### config.mk
export PLATFORM = asap7
export DESIGN_NAME = byte_bus_reader
export DESIGN_NICKNAME = d
export VERILOG_FILES = /design/src/rtl/byte_bus_reader.sv
export SDC_FILE = /design/constraint.sdc
export NUM_CORES = 1
export LEC_CHECK = 0
export BUFFER_PORTS_ARGS = -buffer_cell BUFx2_ASAP7_75t_R
export CAP_MARGIN = 20
export CORE_ASPECT_RATIO = 1.5
export CORE_MARGIN = 2
export CORE_UTILIZATION = 60
export CORNER = BC
export CTS_CLUSTER_SIZE = 30
export DETAILED_ROUTE_END_ITERATION = 7
export GPL_TIMING_DRIVEN = 0
export HOLD_SLACK_MARGIN = 3.0
export PLACE_DENSITY = 0.83
export SYNTH_ARGS = -nofsm -noshare
export SYNTH_HDL_FRONTEND = slang
export SYNTH_SLANG_ARGS = --single-unit
### constraint.sdc
# times in ps, capacitances in fF
create_clock -name clk -period 470 [get_ports clk]
set_input_delay 23.5 -clock clk [delete_from_list [all_inputs] [get_ports clk]]
set_output_delay 23.5 -clock clk [all_outputs]
set_load 5 [all_outputs]
### src/rtl/byte_bus_reader.sv
// rtl/byte_bus_reader.sv - bus byte capture FIFO with show-ahead valid/ready output
// Optional: BYTE_BUS_READER_DROP_ZERO_EN makes a zero byte on the bus count as no load.
module byte_bus_reader #(
    parameter int DEPTH = 4,
    parameter int CW    = $clog2(DEPTH) + 1
) (
    input  logic          clk,
    input  logic          rst,
    input  logic          load,
    input  logic [7:0]    bus_in,
    output logic          out_valid,
    output logic [7:0]    out_data,
    input  logic          out_ready,
    output logic [CW-1:0] count,
    output logic          full,
    output logic          overflow,
    input  logic          clr_overflow
);

    localparam int AW = $clog2(DEPTH);

    logic [7:0]    mem [DEPTH];
    logic [AW-1:0] wr_ptr;
    logic [AW-1:0] rd_ptr;
    logic [CW-1:0] count_q;
    logic          overflow_q;
    logic          load_eff;
    logic          push;
    logic          pop;
    logic          drop;

`ifdef BYTE_BUS_READER_DROP_ZERO_EN
    assign load_eff = load && (bus_in != 8'h00);
`else
    assign load_eff = load;
`endif

    assign out_valid = (count_q != '0);
    assign full      = (count_q == CW'(DEPTH));
    assign pop       = out_valid && out_ready;
    // A full queue still accepts a byte when the head leaves in the same cycle.
    assign push      = load_eff && (!full || pop);
    assign drop      = load_eff && full && !pop;
    assign out_data  = out_valid ? mem[rd_ptr] : 8'h00;
    assign count     = count_q;
    assign overflow  = overflow_q;

    always_ff @(posedge clk) begin
        if (push && !rst) begin
            mem[wr_ptr] <= bus_in;
        end
    end

    always_ff @(posedge clk) begin
        if (rst) begin
            wr_ptr     <= '0;
            rd_ptr     <= '0;
            count_q    <= '0;
            overflow_q <= 1'b0;
        end else begin
            if (push) begin
                wr_ptr <= wr_ptr + AW'(1);
            end
            if (pop) begin
                rd_ptr <= rd_ptr + AW'(1);
            end
            case ({push, pop})
                2'b10:   count_q <= count_q + CW'(1);
                2'b01:   count_q <= count_q - CW'(1);
                default: count_q <= count_q;
            endcase
            // A drop in the same cycle as a clear keeps the flag set.
            if (drop) begin
                overflow_q <= 1'b1;
            end else if (clr_overflow) begin
                overflow_q <= 1'b0;
            end
        end
    end

endmodule

# ---- Yosys cells after proc, flatten, opt, wreduce, memory -nomap -nowiden
# Memory sizes are Yosys's and may differ from the RTL's. A register that Yosys moved wholly into a read port is not among the register bits.
# Cells that the tools add are included.
dict set report word_totals {
  output_inout_bits 14
  mem_count 1
  register_bits 8
  mem_bits_rw 32
  wordCells 32
}
# name depth word_bits rd rd_clocked_by_memory_dff write_ports line_no
set mem_list {}
lappend mem_list {mem 4 8 1 1 1 22} ;# logic [7:0] mem [DEPTH];
dict set report op_classes {
  eq_ne 3
  muxes 8
  add_sub_neg 4
  n_reduce_logical 12
}
# operator n
set op_table {}
lappend op_table {{$mux W8} 1}
lappend op_table {{$pmux W3 S2} 1}
lappend op_table {{$logic_and A1 B1 Y1} 5}
lappend op_table {{$add A2 B1 Y2 const B} 2}
lappend op_table {{$mux W1} 4}
lappend op_table {{$mux W2} 2}
lappend op_table {{$reduce_bool A2 Y1} 2}
lappend op_table {{$add A3 B1 Y3 const B} 1}
lappend op_table {{$eq A3 B3 Y1 const B} 1}
lappend op_table {{$logic_not A1 Y1} 3}
lappend op_table {{$reduce_bool A3 Y1} 1}
lappend op_table {{$sub A3 B1 Y3 const B} 1}
lappend op_table {{$eq A2 B1 Y1 const B} 1}
lappend op_table {{$eq A2 B2 Y1 const B} 1}
lappend op_table {{$logic_or A1 B1 Y1} 1}

# ---- Logic depth before layout (Yosys ltp)
# Gate-level depths: netlist of run 1.
dict set report logic_depth {
  depth_word 7
  mapped_depth 7
}

# ---- Worst setup path after synthesis of run 1
# OpenSTA, ideal clock, no wires.
dict set report synth_path {
  path_type {flip-flop to flip-flop}
  start {reg count_q[1] (netlist: count[1])}
  end {mem mem[0][1]}
  t_required_ps 463.0
  synth_period_minus_slack_ps 163.1
  path_slack_ps 306.9
  setup_ps 7.0
  arrival_time_ps 156.1
  path_stages_with_launch 8
  cell_sequence {DFFHQNx1 > BUFx6f > INVx4 > OR4x1 > BUFx6f > BUFx12f > AND3x1 > AO21x2}
}
dict set report synth_between {
  elab_chain_cells 7
  word_cells_on_any_way 9
  classes_between {eq/ne (1); mux (2); reduce/logical (6)}
}
# element line_no
set synth_rtl {}
lappend synth_rtl {{start: declaration} 25} ;# logic [CW-1:0] count_q;
lappend synth_rtl {{start signal: assignment} 68} ;# 2'b10: count_q <= count_q + CW'(1);
lappend synth_rtl {{start signal: assignment} 69} ;# 2'b01: count_q <= count_q - CW'(1);
lappend synth_rtl {{start signal: assignment} 70} ;# default: count_q <= count_q;
lappend synth_rtl {{$eq A3 B3 Y1 or $reduce_bool A3 Y1 (tied branches)} {39, 38}}
lappend synth_rtl {{$logic_not A1 Y1 or $logic_and A1 B1 Y1 (tied branches)} {42, 40}}
lappend synth_rtl {{$logic_or A1 B1 Y1 *} 42} ;# assign push = load_eff && (!full || pop);
lappend synth_rtl {{$logic_and A1 B1 Y1 *} 42}
lappend synth_rtl {{$logic_and A1 B1 Y1 *} 49} ;# if (push && !rst) begin
lappend synth_rtl {{$mux W1 *} 49}
lappend synth_rtl {{$mux W1 (implied by the code) *} 50} ;# mem[wr_ptr] <= bus_in;
lappend synth_rtl {{end: declaration} 22}
# Every way passes the cells marked *; elsewhere a longest branch is shown, timed or not.

==> out/qor.yml, run 1 <==
synthesis:
  ys.warnings.count: 1
  synth_common_cells: "42 x DFFHQNx1, 40 x INVx1, 30 x AND3x1"
  ys_ff_latch: 42
  ys.flop_type: "DFFHQNx1"
  synth_cell_types: 30
  async_flop_share: 0
  synth-seq-area-share: 0.399
  synth_top_area_cell: "DFFHQNx1"
  synth.most_common_cell: "DFFHQNx1"
  synth.top_cell.area_share: 0.399
  synth_area_leaders: "DFFHQNx1 40%, AND3x1 8.5%, OA211x2 6.8%"
  syn_nets: 264
  syn_avg_cell_area_um2: 0.122
  syn-cell-area_um2: 30.7
  synthCells: 251
route:
  vias: 2184
  wire_per_inst_um: 1.73
  final_antenna_net_count: 0
  first_pass_iters: 3
  drc: 0
  drt-vias-per-instance: 6.31
  routed_wl_um: 599
  drt_iter0_markers: 48
cts:
  cts_resized: 0
  clock_sinks: 42
  post-cts-setup-buffer-count: 0
  cts_buffers: 5
  path_clk_slew_ps: 28
  cts_tree: "done"
  cts_hold_repair.buffers: 1
  cts_buffer_depth: 2
  clk_latency_ps: 40
  htreeDepth: 2
  cts-root-buf: "BUFx2"
critical_path:
  critPathKind: "reg2out"
  crit_fanout: 10
  start_kind: "flip-flop"
  crit_required_ps: 447
  cpPeakStageDelay_ps: 53
  crit_top_cell: "BUFx2"
  cp_slowest_cell: "DFFHQNx1"
  crit_chain: "BUFx2, NAND2x1, OA211x2, OA21x2, BUFx2"
  end_kind: "output port"
  arrival_ps: 204
floorplan:
  die-width_um: 9.84
  coreArea_um2: 48.4
  die_area_um2: 126
  start_util: 0.635
  io_pins: 27
  rows: 31
  die_h_um: 12.8
layout:
  antenna-diode-count: 0
  final_cells: 346
  final_nets: 296
  layout-drive-gt1-share: 0.380
  syn2layout_area_growth_pct: 14.4
  nFillCells: 290
sta:
  relSlewSlack: 0.853
  fin_crit_ps: 228
  timing_hold_violations_final: 0
  tightest_slew_ps: 47.1
  period_share: 0.484
  maxSlewViolCount: 0
  rsz0062_at_grt: "no"
  setup_tns_ps: 0
  fin_ws_ps: 242
  finalSetupViolCount: 0
  holdWs_ps: 7.18
  skew_ps: 3.77
  fmaxAchievable_mhz: 4390
flow_run:
  maxCapViolations: 0
global_routing:
  grt_max_degree: 13
  grtUsageTotal: 0.0599
  overflow: 0
  first_global_vias: 2109
  grt_pass1_wl_um: 983
run_status:
  outcome: "finished, final reports clean"
placement:
  finalWeightedCongestion: 0.531
  hpwl_um: 450
  placed_cells: 337
  pre_cts_ws_ps: 291
  port_buffers: 24
power:
  peakVddDrop_mv: 5.06
  p_total_uw: 378
  leakage_nw: 22.4
  power_density_nw_per_um2: 10800
min_path:
  holdCritPathClass: "in2reg"
state kept, by name, summed over array words and instances, names as in the netlist, named ones only:
signal / cells
count: 3
overflow: 1
rd_ptr: 2
wr_ptr: 2
mem: 32
layout make-up:
class                      count  area (um2)  area share
tap                           62        1.81      0.0515
multi-input combinational    147        14.7       0.418
timing repair buffer          25        1.82      0.0519
inverter                      45        2.08      0.0593
clock buffer                   8       0.787      0.0224
buffer                        17        1.69      0.0481
sequential                    42        12.2       0.349
report_power, final:
group | internal [mW] | total [mW] | switching, mW
clock | 0.0366 | 0.0805 | 0.0439
combinational | 0.0530 | 0.0992 | 0.0462
sequential | 0.184 | 0.198 | 0.0146
worst max-delay path, delay by kind of cell (launching register included):
kind,cells,cell delay (ps)
buf+inv,2,53
flops,1,53
simple gates,1,8
compound gates,2,44
layer usage:
metal	track usage	vias to the layer above	wire length [um]
M4	0.0213	17	45
M5	0.0179	0	15
M7	0	-	0
M2	0.112	1162	206
M3	0.136	97	331
M6	0	0	0
M1	-	908	-
final timing paths:
path	from	endpoint	slack, ps	cells after the start
worst max-delay path	flip-flop	out_data[7]	242	5
worst min-delay path	bus_in[7]	mem[2][7]	7	3
worst max register to register	count[1]	mem[0][1]	301	7
worst min register to register	mem[2][4]	mem[2][4]	46	2
layout by cell type (no fill, tap or decap):
master / synthesis / layout
BUFx12f: 1 / 1
AND2x2: 3 / 3
BUFx4f: 0 / 1
AO22x1: 1 / 1
INVx2: 3 / 3
AND3x1: 30 / 30
AND4x1: 6 / 6
NOR2x1: 3 / 3
AO21x1: 16 / 16
OA33x2: 1 / 1
INVx4: 1 / 1
NAND2x1: 17 / 17
BUFx6f: 3 / 3
OA211x2: 18 / 18
BUFx2: 10 / 41
NAND3x1: 1 / 1
INVx1: 40 / 40
OR4x1: 4 / 4
OR5x1: 1 / 1
OA21x2: 16 / 16
OR3x1: 11 / 11
BUFx12: 0 / 1
DFFHQNx1: 42 / 42
NOR3x1: 2 / 2
BUFx3: 3 / 3
AO21x2: 9 / 9
AOI21x1: 1 / 1
XNOR2x2: 1 / 1
INVx3: 1 / 1
XOR2x2: 2 / 2
AO32x1: 1 / 1
NAND2x2: 3 / 3
metrics by stage:
step | cell area, um2 | util
after global placement | 34.3 | 0.709
after detailed placement | 34.3 | 0.709
after global routing | 35.1 | 0.727
after floorplan | 30.7 | -
after CTS | 35.1 | 0.727
final | 35.1 | 0.727
kinds of logic after synthesis:
family / Yosys count / synth area share
AND/OR/NAND/NOR: 81 / 0.249
AO/OA/AOI/OAI: 63 / 0.214
buffers and inverters: 62 / 0.123
flip-flops: 42 / 0.399
XOR/XNOR: 3 / 0.0157
No activity file was read; power rests on OpenSTA's default activity.
==> inputs of run 2 (changes only) <==
Settings changed: CORE_UTILIZATION 60 to 58, PLACE_DENSITY 0.83 to 0.81.
Clock period 470 ps to 220 ps, I/O delays scaled along.
==> out/qor.yml, run 2 (synthesized netlist as in run 1, its figures left out) <==
run_status:
  outcome: "finished, final reports clean"  # unchanged
route:
  routed_wl_um: 607  # was 599 um
  drt_iter0_markers: 53  # was 48
  final_antenna_net_count: 0  # unchanged
  vias: 2226  # was 2184
  first_pass_iters: 3  # unchanged
  wire_per_inst_um: 1.69  # was 1.73 um
  drc: 0  # unchanged
  drt-vias-per-instance: 6.18  # was 6.31
sta:
  fmaxAchievable_mhz: 4730
  period_share: 0.961
  finalSetupViolCount: 0  # unchanged
  relSlewSlack: 0.860  # was 0.853
  tightest_slew_ps: 44.7  # was 47.1 ps
  skew_ps: 3.06  # was 3.77 ps
  setup_tns_ps: 0  # unchanged
  fin_ws_ps: 8.56  # was 242 ps
  fin_crit_ps: 211
  holdWs_ps: 5.26  # was 7.18 ps
  maxSlewViolCount: 0  # unchanged
  timing_hold_violations_final: 0  # unchanged
  rsz0062_at_grt: "no"  # unchanged
min_path:
  min_from: "rst"  # was bus_in[7]
  min_path_cells: 4  # was 3
  min_to: "count[0]"  # was mem[2][7]
  holdCritPathClass: "in2reg"  # unchanged
cts:
  cts_buffer_depth: 2  # unchanged
  path_clk_slew_ps: 29  # was 28 ps
  clock_sinks: 42  # unchanged
  cts_buffers: 5  # unchanged
  cts_tree: "done"  # unchanged
  post-cts-setup-buffer-count: 0  # unchanged
  clk_latency_ps: 40  # about the same
  cts-root-buf: "BUFx2"  # unchanged
  htreeDepth: 2  # unchanged
layout:
  antenna-diode-count: 0  # unchanged
  final_area_um2: 36.1  # was 35.1 um2
  final_cell_mix: "52 x BUFx2, 42 x DFFHQNx1, 40 x INVx1"  # was 42 x DFFHQNx1, 41 x BUFx2, 40 x INVx1
  nFillCells: 301  # was 290
  regMostFlops: "mem"  # unchanged
  largest_reg_flops: 32  # unchanged
  final_nets: 308  # was 296
  syn2layout_area_growth_pct: 17.5  # was 14.4%
  layout-drive-gt1-share: 0.405  # was 0.380
  mostFrequentLayoutCell: "BUFx2"  # was DFFHQNx1
placement:
  hpwl_um: 446  # was 450 um
  pre_cts_ws_ps: 52.2  # was 291 ps
  finalWeightedCongestion: 0.538  # was 0.531
  port_buffers: 24  # unchanged
  dpl-instance-area_um2: 34.3  # about the same
power:
  power.share.clock: 0.213  # about the same
  leakage_nw: 23.0  # was 22.4 nW
  power_density_nw_per_um2: 22500  # was 10800 nW/um2
  p_int_uw: 588  # was 273 uW
  netSwitchingPower_uw: 226  # was 105 uW
  switching_share: 0.277  # about the same
  peakVddDrop_mv: 12.6  # was 5.06 mV
  power_frac_seq: 0.521  # was 0.525
  pwr-share-comb: 0.266  # was 0.262
critical_path:
  cpPeakStageDelay_ps: 57  # was 53 ps
  worst-path-buf-inv: 2  # unchanged
  cp_top_family: "flip-flops"  # unchanged
  crit_chain: "INVx1, OA211x2, OA21x2, BUFx2"  # was BUFx2, NAND2x1, OA211x2, OA21x2, BUFx2
  r2r-end: "mem[0][5]"  # was mem[0][1]
  rr_worst_depth: 7  # unchanged
  crit_fanout: 9  # was 10
  start_kind: "flip-flop"  # unchanged
  end_kind: "output port"  # unchanged
  critPathKind: "reg2out"  # unchanged
  crit_required_ps: 209  # was 447 ps
  reg2reg_slack_ps: 52  # was 301 ps
  r2r_start: "count[1]"  # unchanged
  cp_slowest_cell: "DFFHQNx1"  # unchanged
  arrival_ps: 200  # was 204 ps
global_routing:
  first_global_vias: 2149  # was 2109
  overflow: 0  # unchanged
  grtUsageTotal: 0.0591  # was 0.0599
  grt_max_degree: 13  # unchanged
  grt_pass1_wl_um: 996  # was 983 um
flow_run:
  maxCapViolations: 0  # unchanged
floorplan:
  start_util: 0.604  # was 0.635
  io_pins: 27  # unchanged
  die-width_um: 9.94  # was 9.84 um
  coreArea_um2: 50.9  # was 48.4 um2
  die_area_um2: 128  # was 126 um2
  rows: 32  # was 31
  die_h_um: 12.9  # was 12.8 um
run 2: cell count changes in the layout (fill, tap and decap cells not counted):
cell   delta
BUFx2    +11
BUFx3     +1
run 2: power groups by stage:
stage	logic, mW	registers (mW)	clock network [mW]
2_1_floorplan	0.182	0.433	0
3_3_place_gp	0.208	0.435	0
3_5_place_dp	0.210	0.436	0
4_1_cts	0.217	0.424	0.172
5_1_grt	0.227	0.428	0.182
6_report	0.216	0.424	0.173
run 2: layout make-up:
class	count	area (um2)	area share
inverter	45	2.08	0.0578
sequential	42	12.2	0.339
multi-input combinational	147	14.7	0.407
tap	64	1.87	0.0517
buffer	17	1.71	0.0473
timing repair buffer	37	2.70	0.0747
clock buffer	8	0.787	0.0218
run 2: repair_timing:
action                                  CTS  global route
endpoints found under the setup margin    0             5
gates resized for setup                   0             1
hold endpoints to repair                 39             0
hold buffers                             13             0
run 2: worst reg2reg max path, stage by stage, from the launching register on:
cell      delay (ps)
DFFHQNx1          42
BUFx6f            17
INVx4              9
OR4x1             31
BUFx6f            21
BUFx12f           17
AND3x1            14
AO21x2            18
run 2: stage by stage:
stage | std cells | util | power, mW
3_3_place_gp | 339 | 0.675 | 0.644
5_1_grt | 360 | 0.710 | 0.837
6_report | 360 | 0.710 | 0.814
2_1_floorplan | 251 | - | 0.615
4_1_cts | 360 | 0.709 | 0.813
3_5_place_dp | 339 | 0.675 | 0.646
run 2: worst max path at each step:
stage | from | end | depth (start not counted)
floorplan | count[1] | mem[0][1] | 7
global placement | count[1] | mem[2][7] | 6
detailed placement | count[1] | mem[2][7] | 6
CTS | flip-flop | out_data[6] | 5
global route | flip-flop | out_data[4] | 4
finish | flip-flop | out_data[4] | 4
run 2: layer usage:
layer | up-vias | wire length [um] | global-route usage
M5 | 0 | 16 | 0.0159
M1 | 932 | - | -
M6 | 0 | 0 | 0
M7 | - | 0 | 0
M2 | 1183 | 215 | 0.116
M4 | 18 | 48 | 0.0182
M3 | 93 | 326 | 0.133
==> inputs of run 3 (changes only) <==
Settings changed: CORE_UTILIZATION 58 to 53, PLACE_DENSITY 0.81 to 0.78.
Clock period 220 ps to 190 ps, I/O delays scaled along.
==> out/qor.yml, run 3 (synthesized netlist as in run 1, its figures left out) <==
run_status:
  outcome: "finished, violations left"  # was finished, final reports clean
  violations: "setup timing"
power:
  netSwitchingPower_uw: 265  # was 226 uW
  power.share.clock: 0.175  # was 0.213
  switching_share: 0.288  # was 0.277
  power_frac_seq: 0.533  # was 0.521
  pwr-share-comb: 0.292  # was 0.266
  peakVddDrop_mv: 4.53  # was 12.6 mV
  leakage_nw: 25.2  # was 23.0 nW
  p_int_uw: 655  # was 588 uW
  p_total_uw: 920  # was 814 uW
  power_density_nw_per_um2: 24500  # was 22500 nW/um2
critical_path:
  cp_slowest_cell: "DFFHQNx2"  # was DFFHQNx1
  reg2reg_slack_ps: 21  # was 52 ps
  r2r_start: "count[1]"  # unchanged
  end_kind: "output port"  # unchanged
  cpPeakStageDelay_ps: 57  # about the same
  crit_required_ps: 181  # was 209 ps
  crit_top_cell: "BUFx6f"
  arrival_ps: 184  # was 200 ps
  r2r-end: "mem[0][5]"  # unchanged
  crit_chain: "BUFx6f, NAND2x1, OA211x2, OA21x2, BUFx6f"  # was INVx1, OA211x2, OA21x2, BUFx2
  cp_top_family: "flip-flops"  # unchanged
  crit_fanout: 6  # was 9
  critPathKind: "reg2out"  # unchanged
  start_kind: "flip-flop"  # unchanged
  rr_worst_depth: 6  # was 7
  worst-path-buf-inv: 2  # unchanged
route:
  first_pass_iters: 3  # unchanged
  drt_iter0_markers: 39  # was 53
  wire_per_inst_um: 1.75  # was 1.69 um
  final_antenna_net_count: 0  # unchanged
  vias: 2265  # was 2226
  drt-vias-per-instance: 6.11  # was 6.18
  routed_wl_um: 650  # was 607 um
  drc: 0  # unchanged
min_path:
  min_to: "mem[1][3]"  # was count[0]
  min_from: "bus_in[3]"  # was rst
  min_path_cells: 4  # unchanged
  holdCritPathClass: "in2reg"  # unchanged
cts:
  cts_buffer_depth: 2  # unchanged
  htreeDepth: 2  # unchanged
  cts_tree: "done"  # unchanged
  cts-root-buf: "BUFx2"  # unchanged
  clk_latency_ps: 40  # about the same
  cts_buffers: 5  # unchanged
  clock_sinks: 42  # unchanged
  path_clk_slew_ps: 28  # was 29 ps
sta:
  fin_ws_ps: -3.60  # was 8.56 ps
  rsz0062_at_grt: "yes"  # was no
  tightest_slew_ps: 44.6  # was 44.7 ps
  relSlewSlack: 0.861  # was 0.860
  maxSlewViolCount: 0  # unchanged
  fin_crit_ps: 194
  period_share: 1.02
  finalSetupViolCount: 8  # was 0
  skew_ps: 3.53  # was 3.06 ps
  timing_hold_violations_final: 0  # unchanged
  fmaxAchievable_mhz: 5170
  holdWs_ps: 3.82  # was 5.26 ps
placement:
  hpwl_um: 455  # was 446 um
  pre_cts_ws_ps: 20.7  # was 52.2 ps
  port_buffers: 24  # unchanged
  placed_cells: 341  # was 339
  finalWeightedCongestion: 0.546  # was 0.538
floorplan:
  io_pins: 27  # unchanged
  die_area_um2: 136  # was 128 um2
  die-width_um: 10.2  # was 9.94 um
  die_h_um: 13.3  # was 12.9 um
  rows: 33  # was 32
  start_util: 0.560  # was 0.604
  coreArea_um2: 54.9  # was 50.9 um2
layout:
  regMostFlops: "mem"  # unchanged
  final_cells: 371  # was 360
  syn2layout_area_growth_pct: 22.1  # was 17.5%
  antenna-diode-count: 0  # unchanged
  largest_reg_flops: 32  # unchanged
  mostFrequentLayoutCell: "BUFx2"  # unchanged
  final_cell_mix: "48 x BUFx2, 40 x INVx1, 40 x DFFHQNx1"  # was 52 x BUFx2, 42 x DFFHQNx1, 40 x INVx1
  layout-drive-gt1-share: 0.430  # was 0.405
  final_nets: 317  # was 308
  nFillCells: 316  # was 301
flow_run:
  maxCapViolations: 0  # unchanged
global_routing:
  first_global_vias: 2168  # was 2149
  grt_max_degree: 13  # unchanged
  overflow: 0  # unchanged
  grt_pass1_wl_um: 1040  # was 996 um
  grtUsageTotal: 0.0602  # was 0.0591
run 3: layout make-up:
cell class                      instances  area [um2]  area share
Buffer                                 17        1.88      0.0502
Clock buffer                            7       0.510      0.0136
Clock inverter                          1      0.0729     0.00194
Inverter                               45        2.08      0.0556
Multi-Input combinational cell        147        14.7       0.392
Sequential cell                        42        12.3       0.327
Tap cell                               66        1.92      0.0513
Timing Repair Buffer                   46        4.05       0.108
run 3: layer usage:
metal  up-vias  global-route usage  wire length [um]
M7           -                   0                 0
M6           0                   0                 0
M5           0              0.0182                18
M4          14              0.0199                59
M3         104               0.133               341
M2        1197               0.118               231
M1         950                   -                 -
run 3: worst max-delay path by stage:
| stage | slack [ps] | endpoint | start | depth (start not counted) |
|---|---|---|---|---|
| floorplan | 27 | mem[0][1] | count[1] | 7 |
| global placement | 22 | mem[0][5] | count[1] | 6 |
| detailed placement | 21 | mem[0][4] | count[1] | 6 |
| CTS | -4 | out_data[6] | flip-flop | 5 |
| global route | -11 | out_data[6] | flip-flop | 5 |
| finish | -4 | out_data[6] | flip-flop | 5 |
run 3: metrics by stage:
step            util  instance area (um2)  setup TNS, ps
6_report       0.684                 37.5          -21.2
2_1_floorplan      -                 30.7              0
5_1_grt        0.684                 37.5          -74.1
4_1_cts        0.681                 37.4          -26.9
3_3_place_gp   0.627                 34.4              0
3_5_place_dp   0.627                 34.4              0
run 3: power groups by stage:
stage / Sequential (mW) / Combinational, mW / Clock, mW
floorplan: 0.501 / 0.211 / 0
global placement: 0.504 / 0.242 / 0
detailed placement: 0.505 / 0.244 / 0
CTS: 0.490 / 0.268 / 0.162
global route: 0.494 / 0.281 / 0.173
finish: 0.490 / 0.269 / 0.161
run 3: what timing repair did:
item	in CTS	in global routing
endpoints found under the setup margin	8	8
hold endpoints to repair	39	3
pin swaps	6	5
setup buffers	2	0
gates resized for setup	38	0
cloned	2	0
hold buffers	16	2
run 3: worst reg2reg max path, delay by kind of cell (launching register included):
family | cells | stage delay [ps]
simple gates | 2 | 53
buf+inv | 3 | 46
flops | 1 | 42
compound gates | 1 | 21
